**config.mk**
```make
export PLATFORM = ihp-sg13g2
export DESIGN_NAME = ctl_to_uart
export DESIGN_NICKNAME = d
export VERILOG_FILES = /design/src/rtl/ctl_to_uart.sv
export SDC_FILE = /design/constraint.sdc
export NUM_CORES = 1
export LEC_CHECK = 0
export CORE_AREA = 18 18 140 143
export DETAILED_ROUTE_END_ITERATION = 8
export DIE_AREA = 0 0 158 161
export DONT_BUFFER_PORTS = 1
export PLACE_DENSITY = 0.58
export SKIP_CTS_REPAIR_TIMING = 1
export SYNTH_ARGS = -nofsm -noshare
export SYNTH_HDL_FRONTEND = slang
export SYNTH_SLANG_ARGS = --single-unit
export TNS_END_PERCENT = 1
```
**constraint.sdc**
```tcl
create_clock -name clk -period 2.85 [get_ports clk]
set_input_delay 0.4275 -clock clk [delete_from_list [all_inputs] [get_ports clk]]
set_output_delay 0.4275 -clock clk [all_outputs]
set_load 0.005 [all_outputs]
```
**src/rtl/ctl_to_uart.sv**
```systemverilog
// Debug-link response path: reads one page of data or program memory and
// streams it to the UART transmitter as "<D|P>[w0,w1,...]\n" in uppercase hex.
module ctl_to_uart #(
  parameter int PBITS = 8,
  parameter int WBITS = 4,
  parameter int ABITS = 12
) (
  input  logic             clk,
  input  logic             rst,
  input  logic             i_req,
  input  logic             i_reqprog,
  input  logic [PBITS-1:0] i_page,
  output logic             o_memrd,
  output logic             o_memsel,
  output logic [ABITS-1:0] o_memaddr,
  input  logic [31:0]      i_memdata,
  output logic [7:0]       o_charout,
  output logic             o_txstart,
  input  logic             i_txbusy,
  output logic             o_busy,
  output logic             o_done
);

  typedef enum logic [2:0] {
    S_IDLE, S_SEND, S_GAP, S_FETCH, S_WAIT, S_LATCH, S_DONE
  } state_t;

  typedef enum logic [2:0] {
    K_HDR, K_OPEN, K_HEX, K_SEP, K_CLOSE, K_NL
  } kind_t;

  localparam logic [WBITS-1:0] LAST_WORD = '1;

  state_t             r_state;
  kind_t              r_kind;
  logic               r_prog;
  logic [PBITS-1:0]   r_page;
  logic [WBITS-1:0]   r_wordidx;
  logic [2:0]         r_nibidx;
  logic [31:0]        r_shift;
  logic               r_memrd;
  logic [ABITS-1:0]   r_memaddr;
  logic [7:0]         r_charout;
  logic               r_txstart;
  logic               r_busy;
  logic               r_done;

  logic [3:0]             w_nib;
  logic [7:0]             w_hexchar;
  logic [7:0]             w_char;
  logic [PBITS+WBITS-1:0] w_fullidx;

  assign w_nib     = r_shift[31:28];
  assign w_hexchar = (w_nib < 4'd10) ? (8'h30 + {4'h0, w_nib}) : (8'h37 + {4'h0, w_nib});
  assign w_fullidx = {r_page, r_wordidx};

  // Byte to emit for whichever packet element the SEND/GAP pair is serving.
  always_comb begin
    w_char = 8'h00;
    unique case (r_kind)
      K_HDR:   w_char = r_prog ? 8'h50 : 8'h44;
      K_OPEN:  w_char = 8'h5B;
      K_HEX:   w_char = w_hexchar;
      K_SEP:   w_char = 8'h2C;
      K_CLOSE: w_char = 8'h5D;
      K_NL:    w_char = 8'h0A;
      default: w_char = 8'h00;
    endcase
  end

  // SEND/GAP is shared by every byte; r_kind selects what follows the gap.
  always_ff @(posedge clk or posedge rst) begin
    if (rst) begin
      r_state   <= S_IDLE;
      r_kind    <= K_HDR;
      r_prog    <= 1'b0;
      r_page    <= '0;
      r_wordidx <= '0;
      r_nibidx  <= '0;
      r_shift   <= '0;
      r_memrd   <= 1'b0;
      r_memaddr <= '0;
      r_charout <= '0;
      r_txstart <= 1'b0;
      r_busy    <= 1'b0;
      r_done    <= 1'b0;
    end else begin
      unique case (r_state)
        S_IDLE: begin
          if (i_req) begin
            r_prog    <= i_reqprog;
            r_page    <= i_page;
            r_wordidx <= '0;
            r_busy    <= 1'b1;
            r_kind    <= K_HDR;
            r_state   <= S_SEND;
          end
        end
        S_SEND: begin
          if (!i_txbusy) begin
            r_charout <= w_char;
            r_txstart <= 1'b1;
            r_state   <= S_GAP;
          end
        end
        S_GAP: begin
          r_txstart <= 1'b0;
          unique case (r_kind)
            K_HDR: begin
              r_kind  <= K_OPEN;
              r_state <= S_SEND;
            end
            K_OPEN: r_state <= S_FETCH;
            K_HEX: begin
              r_shift  <= {r_shift[27:0], 4'h0};
              r_nibidx <= r_nibidx + 3'd1;
              r_state  <= S_SEND;
              if (r_nibidx == 3'd7)
                r_kind <= (r_wordidx == LAST_WORD) ? K_CLOSE : K_SEP;
            end
            K_SEP: begin
              r_wordidx <= r_wordidx + 1'b1;
              r_state   <= S_FETCH;
            end
            K_CLOSE: begin
              r_kind  <= K_NL;
              r_state <= S_SEND;
            end
            K_NL: begin
              r_done  <= 1'b1;
              r_state <= S_DONE;
            end
            default: r_state <= S_IDLE;
          endcase
        end
        S_FETCH: begin
          r_memrd   <= 1'b1;
          r_memaddr <= ABITS'(w_fullidx);
          r_state   <= S_WAIT;
        end
        S_WAIT: begin
          r_memrd <= 1'b0;
          r_state <= S_LATCH;
        end
        // Memory answers one cycle after the strobe is seen, i.e. now.
        S_LATCH: begin
          r_shift  <= i_memdata;
          r_nibidx <= '0;
          r_kind   <= K_HEX;
          r_state  <= S_SEND;
        end
        S_DONE: begin
          r_done  <= 1'b0;
          r_busy  <= 1'b0;
          r_state <= S_IDLE;
        end
        default: r_state <= S_IDLE;
      endcase
    end
  end

  assign o_memrd   = r_memrd;
  assign o_memsel  = r_prog;
  assign o_memaddr = r_memaddr;
  assign o_charout = r_charout;
  assign o_txstart = r_txstart;
  assign o_busy    = r_busy;
  assign o_done    = r_done;

endmodule

```
==> results.md, run 1 <==
* Comb pwr share at 20.5%
* Via count at 2432
* Pin count of the biggest net entering global routing at 17
* Cell area after layout at 7013 um^2
* Worst-Margin Slew at 420.4 ps
* RSZ-0062 raised after global routing: no
* Congestion Overflow GR at 0
* Synthesized cell area at 6581 um^2
* Register Area at 3772 um^2
* Unique cell type count in the Yosys netlist at 28
* Syn nets at 380
* Vias per inst at 6.645
* Setup CP Type: reg -> reg
* Sequential share of power at 60.8%
* Clk Latency, worst-skew pair at 330 ps
* Filler Cell Count at 861
* Most frequent cell after synthesis: dfrbpq_1
* Fmax at 618.3 MHz
* CP arrival at 1840 ps
* Initial Util at 44.80%
* Layout Nets at 410
* Pwr Density at 537.4 nW/um^2
* DRT antenna net count at 0
* Post-synth top flop: dfrbpq_1
* Required time worst endpoint at 3070 ps
* Vias in the first global route at 2700
* Die Ht at 161 um
* Failing checks: fanout limit
* I/O pins at 70
* Rel. slew slack at 83.23%
* Die outline width at 158 um
* Clk root buf: buf_4
* Avg Inst Size Synth at 19.64 um^2
* Status: finished with violations
* Max-fanout violation count at 1
* Number of synthesis warnings at 1
* Cell taking the most area after synthesis: dfrbpq_1
* Max clock buf depth at 2
* Final Max Tran Viols at 0
* Cells after Synth at 335
* Synth top area cells: dfrbpq_1, mux2_1, o21ai_1
* H-tree levels at 4
* Sw frac at 21.94%
* P&R area growth vs syn at 6.562%
* Gr usage total at 6.313%
* Placed insts at 346
* Initial DRC Count at 118
* First-pass GRT wire length at 17680 um
* Final Non-Filler Cells at 366
* Multi-input logic area at 2415 um^2
* Diodes inserted at 0
* Wire length per cell at 30.30 um
* FF+latch count, synth at 77
* Clock buffer count from CTS at 17
* Tapcells at 0
* DRT Wirelength at 11090 um
* Placer congestion estimate at 0.4917
* Critical path endpoint category: register
* Fraction of layout cells with a size suffix above 1 at 5.738%
* MaxCap Viol Count at 0
* Tmin final at 1617 ps
* Final setup skew at 4.448 ps
* Maximum vdd drop at 5.521 mV
* Clk pwr share at 18.7%
* Leak at 514.6 nW
* Clk slew on worst S/H paths at 30 ps
* IO Port Bufs at 0
* Synth top area share at 57.33%
* Final Hold Viols at 0
* Pint at 0.002941 W
* CTS tree: built
* Setup TNS at 0 ps
* Final period utilization at 56.75%
* DP Area at 6604 um^2
* Crit path launch type: register
* Crit Path Max Fanout at 8
* CTS Sinks at 77
* Die footprint at 25440 um^2
* Post-synth top cells: dfrbpq_1, mux2_1, o21ai_1
* Endpoints failing setup at 0
* Final worst slack at 1233 ps
* Drt drc at 0
* Initial antenna violation count at 0
* Seq/Total Area, Yosys at 57.33%
* Pre-CTS setup slack at 1265 ps
* Row count at 32
* Reg-to-reg setup timing slack at 1230 ps
* First-pass iteration count of the detailed router at 4
* Worst min-delay path class: in -> reg
* Hpwl dp at 8568 um
* Core area at 14690 um^2
* Psw at 0.0008268 W
power groups by stage:
stage	clock network, W	registers, W	logic (W)
after detailed placement	0	0.00232	0.000771
after floorplan	0	0.00223	0.000683
after global placement	0	0.00231	0.000757
final	0.000704	0.00229	0.000774
after global routing	0.000768	0.00234	0.000866
after CTS	0.000723	0.00230	0.000778
path summary, 6_finish.rpt:
check	start	to	cells after the start
worst max-delay path	r_kind[1]	r_shift[24]	6
worst min-delay path	i_memdata[3]	r_shift[3]	2
worst max register to register	r_kind[1]	r_shift[24]	6
worst min register to register	o_charout[1]	o_charout[1]	2
max in group asynchronous	rst	r_shift[17]	4
min in group asynchronous	rst	r_nibidx[2]	1
final cells by class:
cell class                      instances  share of cell area, %
Inverter                               30                  2.329
Sequential cell                        77                  53.79
Clock inverter                          3                 0.2329
Clock buffer                           17                  5.589
Multi-Input combinational cell        204                  34.44
Tie cell                                1                 0.1035
Timing Repair Buffer                   34                  3.519
metrics by stage:
stage / total power (W) / hold slack [ps] / util, %
4_1_cts: 0.003806 / 189.4 / 47.74
6_report: 0.003768 / 212.0 / 47.74
3_3_place_gp: 0.003067 / 277.2 / 44.96
2_1_floorplan: 0.002915 / 266.4 / -
5_1_grt: 0.003978 / 179.4 / 47.74
3_5_place_dp: 0.003091 / 286.2 / 44.96
worst max-delay path, stage by stage (launching register included):
cell      delay (ps)
dfrbpq_1         250
nor2b_2          230
nand4_1          320
buf_1            210
buf_1            210
mux2_1           170
mux2_1           110
kinds of logic (layout without fill, tap and decap cells):
family                    count (synthesis)  count (layout)  share of synthesized area, %
and+or+nand+nor                          71              71                         9.789
muxes                                    57              57                         15.72
xor gates and xnor gates                  1               1                        0.2206
buffers and inverters                    53              84                         5.873
AOI/OAI and AO/OA                        75              75                         10.96
other                                     1               1                        0.1103
DFF                                      77              77                         57.33
flip-flops by register name (all words and copies together), names as in the netlist:
register,flops
o_busy,1
o_done,1
o_memsel,1
o_memaddr,12
o_memrd,1
o_txstart,1
r_page,8
r_kind,3
o_charout,7
r_nibidx,3
r_shift,32
r_wordidx,4
r_state,3
placed cells by master, fill, tap and decap left out, types with 2 or more instances in the layout:
cell	instances
a221oi_1	2
nand3_1	11
nor2b_1	8
nor2b_2	2
nand2_1	17
nand4_1	4
buf_8	16
o21ai_1	45
nor2_1	8
a21oi_1	11
buf_1	34
or2_1	2
nor3_1	2
mux2_1	57
inv_1	33
dfrbpq_1	77
and2_1	5
nand2b_1	6
a22oi_1	17
or3_1	2
routing by layer:
metal	global-route usage (%)	vias to the layer above	share of wire [%]	wire length [um]
Metal4	0	0	1.1	122
Metal1	-	1281	-	-
Metal3	10.66	20	46	5108
Metal2	14.97	1131	53	5861
Metal5	0	-	0	0
Note: power is estimated with default switching activity, not from simulation.
==> inputs of run 2 (changes only) <==
ABC_AREA = 1   (was default)
CORE_AREA = 18 18 139 142   (was 18 18 140 143)
DIE_AREA = 0 0 157 160   (was 0 0 158 161)
PLACE_DENSITY = 0.57   (was 0.58)
clock period = 1.6 ns   (was 2.85 ns; I/O delays follow)
==> run 2 against run 1 <==
The flow still finishes with violations (fanout limit). Critical path depth is 1 higher. Cell area grew 1.1%. Flip-flop and latch count unchanged. Largest power group unchanged. Highest routed layer unchanged.
==> results.md, run 2 <==
* Post-synth top cells: dfrbpq_1, nand2_1, inv_1
* Number of synthesis warnings at 1 (unchanged)
* Hpwl dp at 8373 um (-2.3%)
* Final Core Density at 48.64% (+0.90 points)
* Tapcells at 0 (unchanged)
* Rel. slew slack at 91.04% (+7.8 points)
* Endpoints failing setup at 0 (unchanged)
* Multi-input logic area at 2259 um^2 (-6.5%)
* Worst path slowest cell: dfrbpq_1
* Avg Inst Size Synth at 17.04 um^2 (-13%)
* Failing checks: fanout limit
* Row count at 32 (unchanged)
* Most frequent cell after synthesis: dfrbpq_1
* Clock buffer count from CTS at 17 (unchanged)
* Cell area after layout at 7089 um^2 (+1.1%)
* Most common cell after layout, fill and taps aside: dfrbpq_1
* Clk pwr share at 18.2% (-0.5 points)
* Post-synth top flop: dfrbpq_1
* Synth top area share at 58.72% (+1.4 points)
* Initial DRC Count at 90 (-24%)
* I/O pins at 70 (unchanged)
* Register Area at 3772 um^2 (unchanged)
* Final worst slack at 266.2 ps (-966.6 ps)
* Psw at 0.001609 W (+95%)
* IO Port Bufs at 0 (unchanged)
* Initial antenna violation count at 0 (unchanged)
* Final setup skew at 2.484 ps (-1.963 ps)
* Sw frac at 23.62% (+1.7 points)
* Worst Hold Launch: i_memdata[0]
* Critical-path cell list: inv_4 -> nor3_2 -> nand2_2 -> inv_1 -> buf_1 -> a22oi_1 -> o21ai_1
* DRT Wirelength at 10730 um (-3.3%)
* Worst min-delay path class: in -> reg
* First-pass iteration count of the detailed router at 4 (unchanged)
* Wire length per cell at 25.12 um (-17%)
* CP arrival at 1530 ps (-310 ps)
* Drt drc at 0 (unchanged)
* DRT antenna net count at 0 (unchanged)
* Cell taking the most area after synthesis: dfrbpq_1
* Gr usage total at 6.045% (-0.27 points)
* Pin count of the biggest net entering global routing at 17 (unchanged)
* Status: finished with violations
* H-tree levels at 4 (unchanged)
* Worst-Margin Slew at 224.7 ps (-195.7 ps)
* Sequential share of power at 60.6% (-0.2 points)
* Min Hold Slack at 25.00 ps (-187.0 ps)
* Vias in the first global route at 2760 (+2.2%)
* Setup CP Type: reg -> reg
* Cells after Synth at 377 (+13%)
* Filler Cell Count at 850 (-1.3%)
* Comb pwr share at 21.3% (+0.8 points)
* Reg-to-reg setup timing slack at 270 ps (-970 ps)
* Tmin final at 1334 ps (-283.4 ps)
* Final Max Tran Viols at 0 (unchanged)
* Max reg flops at 32 (unchanged)
* Fmax at 749.7 MHz (+21%)
* Core area at 14570 um^2 (-0.79%)
* P&R area growth vs syn at 10.34%
* Clk Latency, worst-skew pair at 330 ps (about the same)
* MaxCap Viol Count at 0 (unchanged)
* Congestion Overflow GR at 0 (unchanged)
* Final period utilization at 83.36% (+27 points)
* Via count at 2601 (+6.9%)
* Clk root buf: buf_4
* Pwr Density at 961.2 nW/um^2 (+79%)
* Worst r2r src: r_state[1]
* Pint at 0.005204 W (+77%)
* Reg with most FFs: r_shift
* Placer congestion estimate at 0.5030 (+2.3%)
* Fraction of layout cells with a size suffix above 1 at 7.494% (+1.8 points)
* Critical path endpoint category: register
* Reg2Reg Depth at 7 (+1)
* DP Area at 6615 um^2 (+0.16%)
* Initial Util at 44.09% (-0.71 points)
* CTS Sinks at 77 (unchanged)
* Pre-CTS setup slack at 273.8 ps (-990.8 ps)
* Unique cell type count in the Yosys netlist at 25 (-11%)
* FF+latch count, synth at 77 (unchanged)
* Layout Nets at 471 (+15%)
* Most frequent cells in the layout: dfrbpq_1, nand2_1, inv_1, o21ai_1, buf_1
* Final Hold Viols at 0 (unchanged)
* Vias per inst at 6.091 (-8.3%)
* Die outline width at 157 um (-0.63%)
* Die footprint at 25120 um^2 (-1.3%)
* WP buf/inv at 3 (+1)
* Hold path depth at 2 (unchanged)
* Clk slew on worst S/H paths at 30 ps (about the same)
* First-pass GRT wire length at 17110 um (-3.2%)
* Leak at 502.5 nW (-2.3%)
* R2r endpoint: r_shift[11]
* Synthesized cell area at 6425 um^2 (-2.4%)
* Maximum vdd drop at 7.478 mV (+35%)
* CP top delay family: buffers and inverters
* Seq/Total Area, Yosys at 58.72% (+1.4 points)
* Crit Path Max Fanout at 8 (unchanged)
* CTS tree: built
* Hold Path End: r_shift[0]
* Max clock buf depth at 2 (unchanged)
* Max-fanout violation count at 1 (unchanged)
* Required time worst endpoint at 1800 ps (-1270 ps)
* RSZ-0062 raised after global routing: no
* Crit path launch type: register
* Crit-path max cell delay at 260 ps (-60 ps)
* Diodes inserted at 0 (unchanged)
* Synth top area cells: dfrbpq_1, o21ai_1, nand2_1
* Syn nets at 422 (+11%)
* Setup TNS at 0 ps (unchanged)
* Die Ht at 160 um (-0.62%)
## run 2: how the worst max path moves through the flow
stage / from / end / slack (ps) / cells after the start
finish: r_state[1] / r_shift[11] / 270 / 7
global route: r_state[1] / r_shift[16] / 120 / 8
CTS: r_state[1] / r_shift[18] / 260 / 8
detailed placement: r_state[1] / r_shift[18] / 270 / 8
global placement: r_state[1] / r_shift[15] / 330 / 7
floorplan: rst / o_busy / 480 / 1
## run 2: layout make-up
cell class | count | share of cell area [%]
multi-input combinational | 238 | 31.87
clock buffer | 17 | 5.529
timing repair buffer | 44 | 5.298
tie | 1 | 0.1024
sequential | 77 | 53.21
inverter | 47 | 3.762
clock inverter | 3 | 0.2304
## run 2: power groups by stage
stage / clock network, W / logic [W] / registers [W]
after floorplan: 0 / 0.00115 / 0.00406
after global placement: 0 / 0.00144 / 0.00417
after detailed placement: 0 / 0.00144 / 0.00418
after CTS: 0.00128 / 0.00146 / 0.00415
after global routing: 0.00136 / 0.00166 / 0.00421
final: 0.00124 / 0.00145 / 0.00413
## run 2: metrics by stage
step           cells  total power (W)
6_report         427         0.006814
2_1_floorplan    377         0.005208
4_1_cts          423         0.006888
3_3_place_gp     403         0.005604
5_1_grt          427         0.007230
3_5_place_dp     403         0.005623
## run 2: layer usage
layer | up-vias | wire length [um] | GRT usage (%)
Metal1 | 1409 | - | -
Metal2 | 1178 | 5728 | 14.14
Metal3 | 14 | 4929 | 10.36
Metal4 | 0 | 68 | 0
Metal5 | - | 0 | 0
## run 2: worst register-to-register path: stages, from the launching register on
cell,delay (ps)
dfrbpq_1,260
inv_4,70
nor3_2,170
nand2_2,180
inv_1,180
buf_1,210
a22oi_1,90
o21ai_1,50
## run 2: kinds of logic (layout without fill, tap and decap cells)
group,Yosys count,after routing,synth area share [%]
other,1,1,0.1130
and+or+nand+nor,131,131,17.00
AOI/OAI and AO/OA,90,90,13.35
DFF,77,77,58.72
buffers and inverters,61,111,6.016
muxes,17,17,4.801
==> inputs of run 3 (changes only) <==
clock period = 1.23 ns   (was 1.6 ns; I/O delays follow)
==> run 3 against run 2 <==
Clock power is 31% higher. Largest cell class unchanged. Routed wire length rose by 6.6%. Worst setup slack lost 140 ps. Sequential share of layout area decreased by 3.8 points. Cell count is 7.7% higher. Count of clock-buffer cells in the layout stayed put. The run still ends with fanout limit unresolved. Non-clock buffer count up 33. Largest power group unchanged. Hold slack worse by 18 ps.
==> results.md, run 3 (synthesized netlist as in run 2, its figures left out) <==
* Crit path launch type: register
* Final setup skew at 3.868 ps (+1.384 ps)
* Via count at 2738 (+5.3%)
* Pint at 0.006860 W (+32%)
* Crit Path Max Fanout at 7 (-1)
* Initial Util at 44.09% (unchanged)
* Vias in the first global route at 2802 (+1.5%)
* Endpoints failing setup at 0 (unchanged)
* Vias per inst at 5.952 (-2.3%)
* Clk slew on worst S/H paths at 30 ps (about the same)
* First-pass iteration count of the detailed router at 4 (unchanged)
* GR Util Metal2 at 14.73% (+0.59 points)
* Setup CP Type: reg -> reg
* Sequential share of power at 59.6% (-1.0 points)
* Reg-to-reg setup timing slack at 130 ps (-140 ps)
* Pwr Density at 1181 nW/um^2 (+23%)
* Required time worst endpoint at 1430 ps (-370 ps)
* Max clock buf depth at 2 (unchanged)
* Comb pwr share at 22.3% (+1.0 points)
* Final period utilization at 89.71% (+6.3 points)
* Initial antenna violation count at 0 (unchanged)
* MaxCap Viol Count at 0 (unchanged)
* I/O pins at 70 (unchanged)
* Tmin final at 1103 ps (-230.4 ps)
* Most common cell after layout, fill and taps aside: dfrbpq_1
* Reg with most FFs: r_shift
* Fraction of layout cells with a size suffix above 1 at 9.348% (+1.9 points)
* Max-fanout violation count at 1 (unchanged)
* DRT antenna net count at 0 (unchanged)
* P&R area growth vs syn at 18.78%
* Rel. slew slack at 91.26% (+0.22 points)
* Die Ht at 160 um (unchanged)
* Pin count of the biggest net entering global routing at 17 (unchanged)
* Diodes inserted at 0 (unchanged)
* CP arrival at 1300 ps (-230 ps)
* GRT busiest layer: Metal2
* Setup TNS at 0 ps (unchanged)
* Gr usage total at 6.258% (+0.21 points)
* Maximum vdd drop at 25.92 mV (+250%)
* R2r endpoint: r_shift[9]
* Fmax at 906.3 MHz (+21%)
* Worst min-delay path class: in -> reg
* Sw frac at 23.89% (+0.28 points)
* RSZ-0062 raised after global routing: no
* Worst-Margin Slew at 219.2 ps (-5.466 ps)
* Placer congestion estimate at 0.5097 (+1.3%)
* CTS Sinks at 77 (unchanged)
* Final Non-Filler Cells at 460 (+7.7%)
* Core area at 14570 um^2 (unchanged)
* Metal3 GRT Util at 10.65% (+0.30 points)
* Metal4 Use GR at 0% (unchanged)
* Row count at 32 (unchanged)
* H-tree levels at 4 (unchanged)
* Worst r2r src: r_state[1]
* Clk Latency, worst-skew pair at 330 ps (about the same)
* Clk pwr share at 18.1% (about the same)
* Most frequent cells in the layout: dfrbpq_1, nand2_1, inv_1, o21ai_1, dlygate4sd3_1
* Status: finished with violations
* Failing checks: fanout limit
* Max reg flops at 32 (unchanged)
* Final Hold Viols at 0 (unchanged)
* First-pass GRT wire length at 17650 um (+3.2%)
* Drt drc at 0 (unchanged)
* CTS tree: built
* Die outline width at 157 um (unchanged)
* Placed insts at 407 (+0.99%)
* Congestion Overflow GR at 0 (unchanged)
* DRT Wirelength at 11430 um (+6.6%)
* Leak at 483.0 nW (-3.9%)
* Clock buffer count from CTS at 17 (unchanged)
* Initial DRC Count at 122 (+36%)
* Die footprint at 25120 um^2 (unchanged)
* Final Max Tran Viols at 0 (unchanged)
* Crit path to: r_shift[9]
* Layout Nets at 504 (+7.0%)
* IO Port Bufs at 0 (unchanged)
* Hpwl dp at 8563 um (+2.3%)
* Psw at 0.002154 W (+34%)
* Worst Setup SP: r_state[1]
* Tapcells at 0 (unchanged)
* Critical path endpoint category: register
* Reg2Reg Depth at 7 (unchanged)
* Wire length per cell at 24.84 um (-1.1%)
* Clk root buf: buf_4
## run 3: power groups by stage
stage	Sequential, W	Clock [W]	Combinational (W)
2_1_floorplan	0.00528	0	0.00150
3_3_place_gp	0.00542	0	0.00190
3_5_place_dp	0.00543	0	0.00193
4_1_cts	0.00540	0.00167	0.00194
5_1_grt	0.00548	0.00176	0.00228
6_report	0.00538	0.00163	0.00201
## run 3: area by class of cell
class | instances | area (um^2)
multi-input combinational | 238 | 2259
tie | 1 | 7.258
clock inverter | 3 | 16.33
clock buffer | 17 | 391.9
sequential | 77 | 3772
inverter | 47 | 266.7
fill | 805 | 6942
timing repair buffer | 77 | 918.1
## run 3: layer usage
layer	routed length [um]	vias up
Metal1	-	1481
Metal2	6097	1226
Metal3	5213	29
Metal4	110	2
Metal5	6	-
## run 3: metrics by stage
step | total power, W | instance area, um^2 | setup slack (ps) | hold WS [ps] | utilization, %
after global placement | 0.007320 | 6682 | 148.0 | 272.1 | 45.85
after global routing | 0.009526 | 7631 | 8.478 | 1.584 | 52.37
final | 0.009014 | 7631 | 126.6 | 7.045 | 52.37
after floorplan | 0.006775 | 6427 | 168.0 | 261.5 | -
after CTS | 0.009014 | 7091 | 78.11 | -46.83 | 48.66
after detailed placement | 0.007362 | 6682 | 92.02 | 280.9 | 45.85
## run 3: worst min path at each step
stage	from	end	slack, ps	depth (start not counted)
floorplan	r_wordidx[2]	r_wordidx[2]	260	2
global placement	r_nibidx[1]	r_nibidx[1]	270	2
detailed placement	r_nibidx[1]	r_nibidx[1]	280	2
CTS	i_memdata[0]	r_shift[0]	-50	2
global route	i_req	o_busy	2	2
finish	i_memdata[17]	r_shift[17]	7	2
## run 3: worst max-delay path, stage by stage (launching register included)
cell and delay, ps:
dfrbpq_1 250, inv_4 70, nor3_2 120, nand2_2 140, nand2_2 110, inv_2 80, buf_1 110, o21ai_1 100
